## src/rtl/fetch_decode_hazard_ctrl.sv

```systemverilog
// fetch_decode_hazard_ctrl: Fetch/Decode pipeline control for load-use stalls, Execute redirects
// and instruction-memory waits, with saturating stall/flush event counters.
module fetch_decode_hazard_ctrl (
    input  logic        clk,
    input  logic        reset_n,
    input  logic        im_valid,
    input  logic [4:0]  rs_d,
    input  logic [4:0]  rt_d,
    input  logic        uses_rt_d,
    input  logic        mem_read_e,
    input  logic [4:0]  rt_e,
    input  logic        pc_src_e,
    output logic        pc_en,
    output logic        ifid_en,
    output logic        ifid_flush,
    output logic        idex_flush,
    output logic [1:0]  state,
    output logic [15:0] stall_cnt,
    output logic [15:0] flush_cnt
);
    typedef enum logic [1:0] {BOOT = 2'd0, RUN = 2'd1, IMWAIT = 2'd2, DRAIN = 2'd3} state_e;
    state_e      state_q, state_d;
    logic [15:0] stall_cnt_q, stall_cnt_d;
    logic [15:0] flush_cnt_q, flush_cnt_d;
    logic        lu, stall_inc, flush_inc;
    assign lu = mem_read_e & (rt_e != 5'd0) & ((rt_e == rs_d) | (uses_rt_d & (rt_e == rt_d)));
    always_comb begin
        state_d    = state_q;
        pc_en      = 1'b0;
        ifid_en    = 1'b0;
        ifid_flush = 1'b0;
        idex_flush = 1'b0;
        stall_inc  = 1'b0;
        flush_inc  = 1'b0;
        case (state_q)
            BOOT: begin
                ifid_flush = 1'b1;
                idex_flush = 1'b1;
                state_d    = RUN;
            end
            RUN: begin
                if (pc_src_e) begin
                    pc_en      = 1'b1;
                    ifid_flush = 1'b1;
                    idex_flush = 1'b1;
                    flush_inc  = 1'b1;
                    // Without data this cycle the wrong-path fetch is still in flight.
                    state_d    = im_valid ? RUN : DRAIN;
                end else if (lu) begin
                    idex_flush = 1'b1;
                    stall_inc  = 1'b1;
                end else if (!im_valid) begin
                    ifid_flush = 1'b1;
                    stall_inc  = 1'b1;
                    state_d    = IMWAIT;
                end else begin
                    pc_en   = 1'b1;
                    ifid_en = 1'b1;
                end
            end
            IMWAIT: begin
                if (pc_src_e) begin
                    pc_en      = 1'b1;
                    ifid_flush = 1'b1;
                    idex_flush = 1'b1;
                    flush_inc  = 1'b1;
                    state_d    = DRAIN;
                end else if (im_valid) begin
                    pc_en   = 1'b1;
                    ifid_en = 1'b1;
                    state_d = RUN;
                end else begin
                    ifid_flush = 1'b1;
                    stall_inc  = 1'b1;
                end
            end
            default: begin
                ifid_flush = 1'b1;
                stall_inc  = 1'b1;
                state_d    = im_valid ? RUN : DRAIN;
            end
        endcase
    end
    assign stall_cnt_d = (stall_inc && stall_cnt_q != 16'hFFFF) ? stall_cnt_q + 16'd1 : stall_cnt_q;
    assign flush_cnt_d = (flush_inc && flush_cnt_q != 16'hFFFF) ? flush_cnt_q + 16'd1 : flush_cnt_q;
    always_ff @(posedge clk or negedge reset_n) begin
        if (!reset_n) begin
            state_q     <= BOOT;
            stall_cnt_q <= 16'd0;
            flush_cnt_q <= 16'd0;
        end else begin
            state_q     <= state_d;
            stall_cnt_q <= stall_cnt_d;
            flush_cnt_q <= flush_cnt_d;
        end
    end
    assign state     = state_q;
    assign stall_cnt = stall_cnt_q;
    assign flush_cnt = flush_cnt_q;
endmodule

```

## config.mk

```make
export PLATFORM = asap7
export DESIGN_NAME = fetch_decode_hazard_ctrl
export DESIGN_NICKNAME = d
export VERILOG_FILES = /design/src/rtl/fetch_decode_hazard_ctrl.sv
export SDC_FILE = /design/constraint.sdc
export NUM_CORES = 1
export LEC_CHECK = 0
export BUFFER_PORTS_ARGS = -buffer_cell BUFx2_ASAP7_75t_R
export CORE_ASPECT_RATIO = 1.75
export CORE_UTILIZATION = 45
export CORNER = BC
export DETAILED_ROUTE_END_ITERATION = 16
export GPL_TIMING_DRIVEN = 0
export PLACE_DENSITY = 0.7
export SYNTH_ARGS = -nofsm -noshare
export SYNTH_HDL_FRONTEND = slang
export SYNTH_SLANG_ARGS = --single-unit
```

## constraint.sdc

```tcl
# times in ps, capacitances in fF
create_clock -name clk -period 569 [get_ports clk]
set_input_delay 0 -clock clk [delete_from_list [all_inputs] [get_ports clk]]
set_output_delay 0 -clock clk [all_outputs]
set_load 3 [all_outputs]
```

## After elaboration in Yosys (flattened, before gate mapping)

Index checks and enable logic that the tools add are counted.

| storage, ports and cells | value |
|---|---|
| register bits after elaboration | 34 |
| input port bits | 21 |
| output and inout port bits | 38 |
| word-level logic and storage cells | 53 |

| operators by class | value |
|---|---|
| eq/ne operators | 9 |
| muxes and demuxes | 29 |
| bitwise operators | 4 |
| $add $sub $neg | 2 |
| reductions and logical operators | 6 |

Operator list:

| operator | number |
|---|---|
| 16-bit by 1-bit adder with 16-bit output (second input constant) | 2 |
| 16-bit != test (second input constant) | 2 |
| 1-bit 2-to-1 mux | 17 |
| 2-bit 2-to-1 mux | 6 |
| 5-bit == test | 2 |
| 3-bit != test (second input constant) | 3 |
| 1-bit one-hot mux with 2 select lines | 3 |
| 1-bit one-hot mux with 3 select lines | 2 |
| 2-bit one-hot mux with 3 select lines | 1 |
| 5-bit nonzero test | 1 |
| 1-bit AND | 3 |
| 3-bit AND reduction | 1 |
| 2-bit by 1-bit == test with 1-bit output (second input constant) | 1 |
| 2-bit == test (second input constant) | 1 |
| 1-bit logical AND | 2 |
| 2-bit logical NOT | 1 |
| 2-bit OR reduction | 1 |
| 1-bit bitwise OR | 1 |

## Logic depth before layout (Yosys ltp)

Gate-level depths: netlist of the first run.

| logic depth | value |
|---|---|
| depth in word-level cells | 8 |
| mapped depth | 7 |
| depth with buffers taken out | 6 |

## Least setup slack after synthesis of the first run

No wires, ideal clock.

| timing | value |
|---|---|
| path type | register -> register |
| start | register stall_cnt_q[0], in the netlist stall_cnt[0] |
| end | register stall_cnt_q[4], in the netlist stall_cnt[4] |
| cell stages (with the launch flop) | 8 |
| period minus slack after synthesis | 244.9 ps |
| buffers on the path | 1 |
| setup time | 15.4 ps |
| required time | 553.6 ps |
| setup slack | 324.1 ps |
| data arrival time | 229.5 ps |
| path through | DFFASRHQNx1 -> OR4x1 -> OR5x1 -> OR3x2 -> NOR3x2 -> BUFx6f -> OR3x1 -> XNOR2x1 |

| between the ends | value |
|---|---|
| word-level cells in the longest chain between the ends | 2 |
| elaborated cells between the ends (all ways) | 3 |
| those cells by class | add/sub (1); eq/ne (1); reduce/logical (1) |

RTL lines:

| what | RTL line | text |
|---|---|---|
| from (decl) | 23 | `logic [15:0] stall_cnt_q, stall_cnt_d;` |
| from (signal assigned) | 93 | `stall_cnt_q <= stall_cnt_d;` |
| branches (longest 2 deep; another with 16-bit by 1-bit adder with 16-bit output) | n/a |  |

Parallel ways; which one is timed is not known.
A chain may end at the register's enable or synchronous reset.

## Worst setup path in the final report of the first run

| timing | value |
|---|---|
| start | register stall_cnt_q[0], in the netlist stall_cnt[0] |
| end | register stall_cnt_q[13], in the netlist stall_cnt[13] |

Same word-level chain as after synthesis.

==> impl_summary.log, run 1 <==
[metrics] run status: complete, no violations
[metrics] CTS tree: built
[metrics] Area Overhead vs Synth: 30.8%
[metrics] layout cell share with drive strength beyond 1: 44.3%
[metrics] startpoint of the lowest-slack register-to-register path: stall_cnt[0]
[metrics] height of the chip: 12.8 um
[metrics] number of rows created at floorplan: 39
[metrics] Final WS setup: 301 ps
[metrics] summed instance area of the synthesized netlist: 30.2 um^2
[metrics] data required time at the worst endpoint: 594 ps
[metrics] worst-skew pair later-pin latency: 38 ps
[metrics] antenna diode count: 0
[metrics] number of distinct standard cells referenced by the synthesized netlist: 32
[metrics] Max-Slew Margin vs Limit: 64.1%
[metrics] hpwl dp: 427 um
[metrics] Peak VDD IR: 0.00209 V
[metrics] final critical-path share of the clock period: 47.0%
[metrics] pin count of the biggest net entering global routing: 35
[metrics] DRT M2 WL: 158 um
[metrics] via count of the first global-routing pass: 2,202
[metrics] Reg clk slew, reported paths: 22 ps
[metrics] commonest non-fill, non-tap cell in the layout: BUFx2
[metrics] count of cells along the worst register-to-register path: 7
[metrics] wire length after detailed routing: 534 um
[metrics] core area: 64.8 um^2
[metrics] combined flip-flop and latch cell area: 12.9 um^2
[metrics] M4 routed wirelength: 52 um
[metrics] fillcell total: 408
[metrics] P_leak: 21.6 nW
[metrics] count of final max-slew check failures: 0
[metrics] GPL Wtd Cong: 0.517
[metrics] critical path fanouts, max: 10
[metrics] kind of start point of the critical path: register
[metrics] register-to-register setup slack: 301 ps
[metrics] initial core utilization: 46.5%
[metrics] max-capacitance violation count: 0
[metrics] number of nets with antenna violations after detailed routing: 0
[metrics] hold path endpoint: state[0]
[metrics] primary flip-flop cell chosen by synthesis mapping: DFFASRHQNx1
[metrics] minimum clock period after layout: 268 ps
[metrics] final-report hold violation count: 0
[metrics] number of optimization iterations in the first detailed-route pass: 2
[metrics] vias after detailed routing: 2,092
[metrics] type of the tightest min-delay check: in -> reg
[metrics] Root Driver: BUFx2
[metrics] synthesized instance count: 201
[metrics] TNS Setup: 0 ps
[metrics] post-detailed-route via-to-cell ratio: 5.43
[metrics] final count of negative-setup-slack endpoints: 0
[metrics] category of the most critical setup path: reg -> reg
[metrics] clock net sink count: 34
[metrics] Die X-Extent: 8.19 um
[metrics] Routed WL per cell: 1.39 um
[metrics] pre-CTS setup slack: 307 ps
[metrics] clock buffers created by TritonCTS: 5
[metrics] critical hold path startpoint: pc_src_e
[metrics] commonest cells after routing, fill and taps aside: BUFx2 (74), INVx1 (39), DFFASRHQNx1 (34), TIEHIx1 (34), XNOR2x2 (13)
[metrics] layout net count: 327
[metrics] Power Dens Cells: 8540 mW/mm^2
[metrics] routed wl M3: 295 um
[metrics] total of warnings raised by yosys: 1
[metrics] Worst Skew: 3.47 ps
[metrics] worst hold path cell count: 5
[metrics] maximum clock frequency: 3740 MHz
[metrics] largest cells by area after synthesis: DFFASRHQNx1 (43%), XNOR2x2 (6.9%), INVx1 (5.7%)
[metrics] CP arrival: 293 ps
[metrics] wire length of the first global-routing pass: 927 um
[metrics] synthesized area per cell: 0.150 um^2
[metrics] register bit count reported by yosys: 34
[metrics] RSZ-0062 raised after global routing: false
[metrics] worst reg2reg endpoint: stall_cnt[13]
[metrics] share of synthesized registers carrying an async set or reset: 100%
[metrics] number of I/O pins: 59
[metrics] sequential area share after synthesis: 42.7%
[metrics] count of buffers from port buffering: 58
[metrics] CTS-repair resized insts: 0
[metrics] Iter 0 DRT Violations: 18
[metrics] area enclosed by the die boundary: 105 um^2
[metrics] overall overflow remaining after global route: 0
[metrics] measured slew at the worst slew-check pin: 115 ps
[metrics] area of the multi-input gates: 15.1 um^2
[metrics] nature of the critical path endpoint: register
[metrics] CTS max path bufs: 2
[metrics] library cell with the largest summed area after synthesis: DFFASRHQNx1
[metrics] Clock H-tree levels: 2
[metrics] total global-route track usage: 6.89%
[metrics] number of remaining DRC errors: 0
[metrics] post-synth top area share: 42.7%
## final cells by class
cell class / instances / share of cell area, %
buffer: 5 / 1.15
clock buffer: 8 / 2.14
inverter: 39 / 4.32
multi-input combinational: 122 / 38.2
sequential: 34 / 32.7
tap: 78 / 5.76
tie: 34 / 3.77
timing repair buffer: 65 / 12.0
## synth_stat cells, types with 2 or more instances
master        n
OR4x1        10
NOR2x1        4
NOR3x2        2
BUFx2         3
AND2x2        8
NAND2x1       4
OR3x1        11
DFFASRHQNx1  34
AND3x1        2
OR2x2         9
OA21x2        4
OR4x2         4
INVx1        39
OR3x2         2
OAI21x1      11
AOI21x1       2
NOR3x1        2
OR5x1         7
XOR2x2       10
XNOR2x2      13
XNOR2x1       8
OA211x2       2
## how the worst max path moves through the flow
stage,startpoint,to,cells after the start
2_1_floorplan,stall_cnt[0],stall_cnt[4],7
3_3_place_gp,stall_cnt[0],stall_cnt[13],7
3_5_place_dp,stall_cnt[0],stall_cnt[13],7
4_1_cts,stall_cnt[0],stall_cnt[13],7
5_1_grt,stall_cnt[0],stall_cnt[13],7
6_report,stall_cnt[0],stall_cnt[13],7
## state kept, by name, summed over array words and instances (netlist names)
| register | flops |
|---|---|
| state | 2 |
| flush_cnt | 16 |
| stall_cnt | 16 |
## critical path, cell delays in order (launching register included)
cell and delay, ps:
DFFASRHQNx1 60, OR4x1 40, OR5x1 48, OR3x2 35, NOR3x2 15, BUFx6f 20, OR3x1 17, XNOR2x1 16
## cell families (layout without fill, tap and decap cells)
group | after synthesis | count (layout) | synth area share, %
simple gates | 67 | 67 | 23.2
buf+inv | 44 | 117 | 7.15
flops | 34 | 34 | 42.7
xor+xnor | 31 | 31 | 16.9
compound gates | 23 | 23 | 9.42
fa+ha+maj | 1 | 1 | 0.435
other cells | 1 | 34 | 0.145
## stage by stage
step                      util [%]  cells  hold WS, ps  total power [mW]  area (um^2)
final                         60.9    385         7.41             0.337         39.5
after detailed placement      58.8    370         22.1             0.276         38.1
after global placement        58.8    370         22.2             0.275         38.1
after floorplan                  -    234        -16.9             0.237         31.6
after CTS                     60.9    385         5.87             0.340         39.5
after global routing          60.9    385         5.57             0.349         39.5
## what timing repair did
item                       4_1_cts  5_1_grt
setup endpoints to repair        0        0
hold buffers                     7        0
setup buffers                    0        0
hold endpoints to repair        36        0
## per-layer routing
metal,vias up,global-route usage (%),share of wire [%]
M1,819,-,-
M2,1137,11.1,30
M3,101,15.7,55
M4,35,3.68,9.7
M5,0,3.25,5.1
M6,0,0,0
M7,-,0,0
## power breakdown
part	internal (mW)	switching, mW	leakage [nW]
Sequential	0.109	0.0256	4.03
Clock	0.0337	0.0297	0.641
Combinational	0.0694	0.0698	16.9
Total	0.212	0.125	21.6
Power figures use the tool's default switching activity.
==> inputs of run 2 (changes only) <==
Settings changed: ABC_AREA from default to 1, PLACE_DENSITY 0.7 to 0.68.
Clock period 569 ps to 270 ps, I/O delays scaled along.
==> run 2 against run 1 <==
  * Die area increased by 30%
  * Critical path type unchanged
  * Largest cell class unchanged
  * Clock skew shrank 0.37 ps
  * Maximum frequency up 8.4%
==> impl_summary.log, run 2 <==
[metrics] layout net count: 432 (+32%)
[metrics] type of the tightest min-delay check: in -> async
[metrics] worst-skew pair later-pin latency: 43 ps (+5 ps)
[metrics] hpwl dp: 596 um (+40%)
[metrics] measured slew at the worst slew-check pin: 113 ps (-1.49 ps)
[metrics] total of warnings raised by yosys: 1 (unchanged)
[metrics] Worst path max stage delay: 58 ps (-2 ps)
[metrics] most frequent cell after synthesis: INVx1
[metrics] share of synthesized registers carrying an async set or reset: 100% (unchanged)
[metrics] # placed instances: 490 (+32%)
[metrics] via count of the first global-routing pass: 2,880 (+31%)
[metrics] minimum clock period after layout: 247 ps (-20.7 ps)
[metrics] synthesized area per cell: 0.136 um^2 (-9.2%)
[metrics] wire length of the first global-routing pass: 1240 um (+34%)
[metrics] core area: 89.9 um^2 (+39%)
[metrics] Area Overhead vs Synth: 23.4%
[metrics] antenna diode count: 0 (unchanged)
[metrics] Worst Skew: 3.10 ps (-0.371 ps)
[metrics] clock buffers created by TritonCTS: 5 (unchanged)
[metrics] Worst Hold Slack: 0.231 ps (-7.18 ps)
[metrics] post-place instance area: 50.2 um^2 (+32%)
[metrics] initial core utilization: 46.5% (about the same)
[metrics] final count of negative-setup-slack endpoints: 0 (unchanged)
[metrics] height of the chip: 14.8 um (+15%)
[metrics] max-capacitance violation count: 0 (unchanged)
[metrics] kind of start point of the critical path: register
[metrics] sequence of cells on the critical path: NOR2x2 > NAND2x2 > NOR3x2 > NAND3x2 > NOR3x2 > NAND3x2 > BUFx3 > NAND3x1 > NAND2x2
[metrics] sequential area share after synthesis: 30.8% (-12 points)
[metrics] GPL Wtd Cong: 0.538 (+4.2%)
[metrics] Routed WL per cell: 1.47 um (+6.1%)
[metrics] number of I/O pins: 59 (unchanged)
[metrics] wire length after detailed routing: 742 um (+39%)
[metrics] data required time at the worst endpoint: 299 ps (-296 ps)
[metrics] TNS Setup: 0 ps (unchanged)
[metrics] maximum clock frequency: 4050 MHz (+8.4%)
[metrics] slowest library cell on the worst path: DFFASRHQNx1
[metrics] category of the most critical setup path: reg -> reg
[metrics] post-CTS repair timing setup buffer count: 0 (unchanged)
[metrics] pin count of the biggest net entering global routing: 35 (unchanged)
[metrics] pre-CTS setup slack: 26.2 ps (-281 ps)
[metrics] Max-Slew Margin vs Limit: 64.6% (+0.47 points)
[metrics] CP arrival: 276 ps (-17 ps)
[metrics] Final WS setup: 23.1 ps (-278 ps)
[metrics] non-filler cells in the finished layout: 504 (+31%)
[metrics] Final Instance Area: 51.6 um^2 (+31%)
[metrics] Die X-Extent: 9.29 um (+13%)
[metrics] count of final max-slew check failures: 0 (unchanged)
[metrics] post-synth top area share: 30.8% (-12 points)
[metrics] area enclosed by the die boundary: 137 um^2 (+30%)
[metrics] nature of the critical path endpoint: register
[metrics] register bit count reported by yosys: 34 (unchanged)
[metrics] vias after detailed routing: 2,810 (+34%)
[metrics] final-report hold violation count: 0 (unchanged)
[metrics] number of rows created at floorplan: 46 (+18%)
[metrics] Reg clk slew, reported paths: 16 ps (-5 ps)
[metrics] Power Dens Cells: 16,900 mW/mm^2 (+98%)
[metrics] total global-route track usage: 7.09% (+0.19 points)
[metrics] Clock H-tree levels: 2 (unchanged)
[metrics] Iter 0 DRT Violations: 47 (+29)
[metrics] number of optimization iterations in the first detailed-route pass: 4 (+2)
[metrics] run status: complete, no violations
[metrics] CTS max path bufs: 2 (unchanged)
[metrics] commonest cells after routing, fill and taps aside: BUFx2 (65), INVx1 (50), DFFASRHQNx1 (34), TIEHIx1 (34), NOR2x1 (33)
[metrics] number of distinct standard cells referenced by the synthesized netlist: 30 (-6.3%)
[metrics] layout cell share with drive strength beyond 1: 31.8% (-13 points)
[metrics] clock net sink count: 34 (unchanged)
[metrics] number of remaining DRC errors: 0 (unchanged)
[metrics] Peak VDD IR: 0.00411 V (+97%)
[metrics] number of nets with antenna violations after detailed routing: 0 (unchanged)
[metrics] most frequent cells after synthesis: INVx1 (50), DFFASRHQNx1 (34), NOR2x1 (33), NAND2x1 (32), NAND3x1 (25)
[metrics] CTS tree: built
[metrics] largest cells by area after synthesis: DFFASRHQNx1 (31%), NAND3x1 (9.6%), NOR2x1 (6.9%)
[metrics] post-detailed-route via-to-cell ratio: 5.58 (+2.6%)
[metrics] RSZ-0062 raised after global routing: false
[metrics] P_leak: 26.6 nW (+23%)
[metrics] overall overflow remaining after global route: 0 (unchanged)
[metrics] library cell with the largest summed area after synthesis: DFFASRHQNx1
[metrics] cell family with the largest share of critical-path delay: simple AND/OR/NAND/NOR gates
[metrics] summed instance area of the synthesized netlist: 41.8 um^2 (+39%)
[metrics] Root Driver: BUFx4
[metrics] synthesized instance count: 307 (+53%)
[metrics] count of buffers from port buffering: 58 (unchanged)
[metrics] Critical path buffers and inverters: 1 (unchanged)
[metrics] CTS-repair resized insts: 0 (unchanged)
[metrics] critical path fanouts, max: 10 (unchanged)
[metrics] commonest non-fill, non-tap cell in the layout: BUFx2
[metrics] final critical-path share of the clock period: 91.5% (+44 points)
[metrics] total chip power: 874 uW (+160%)
[metrics] final core utilization: 57.4% (-3.5 points)
[metrics] primary flip-flop cell chosen by synthesis mapping: DFFASRHQNx1
==> run 2: worst paths after layout <==
path / from / end / slack [ps] / cells past startpoint
max: stall_cnt[0] / stall_cnt[8] / 23 / 9
min: reset_n / flush_cnt[12] / 0.2 / 3
max reg2reg: stall_cnt[0] / stall_cnt[8] / 23 / 9
min reg2reg: flush_cnt[14] / flush_cnt[14] / 42 / 1
max in group asynchronous: reset_n / stall_cnt[9] / 247 / 3
min in group clk: mem_read_e / state[0] / 2 / 5
==> run 2: final cells by class <==
cell class                      instances  area, um^2
Inverter                               54        2.43
Timing Repair Buffer                   64        4.67
Tie cell                               34        1.49
Fill cell                             530        38.3
Clock inverter                          1      0.0875
Tap cell                               92        2.68
Sequential cell                        34        12.9
Clock buffer                            7       0.919
Buffer                                  6       0.744
Multi-Input combinational cell        212        25.7
==> run 2: worst min-delay path, delay by kind of cell <==
family / cells / cell delay [ps]
buf+inv: 3 / 70
==> run 2: logic make-up (layout without fill, tap and decap cells) <==
family / after synthesis / after routing / synth area share (%)
and+or+nand+nor: 132 / 132 / 36.9
xor gates and xnor gates: 21 / 21 / 8.16
DFF: 34 / 34 / 30.8
AOI/OAI and AO/OA: 59 / 59 / 16.5
buffers and inverters: 60 / 132 / 7.60
other: 1 / 34 / 0.105
==> run 2: what timing repair did <==
action | CTS | global route
hold buffers | 6 | 0
setup endpoints to repair | 0 | 0
hold endpoints to repair | 35 | 0
==> run 2: power breakdown <==
part	total (mW)	switching [mW]	leakage [nW]	internal, mW
logic	0.473	0.294	22.2	0.179
clock network	0.159	0.0707	0.826	0.0880
registers	0.242	0.0469	3.63	0.195
==> run 2: routing by layer <==
metal,up-vias,global-route usage (%),wire length [um]
M1,1137,-,-
M2,1520,12.3,238
M3,110,16.3,417
M4,43,2.17,39
M5,0,3.56,46
M6,0,0,0
M7,-,0,0
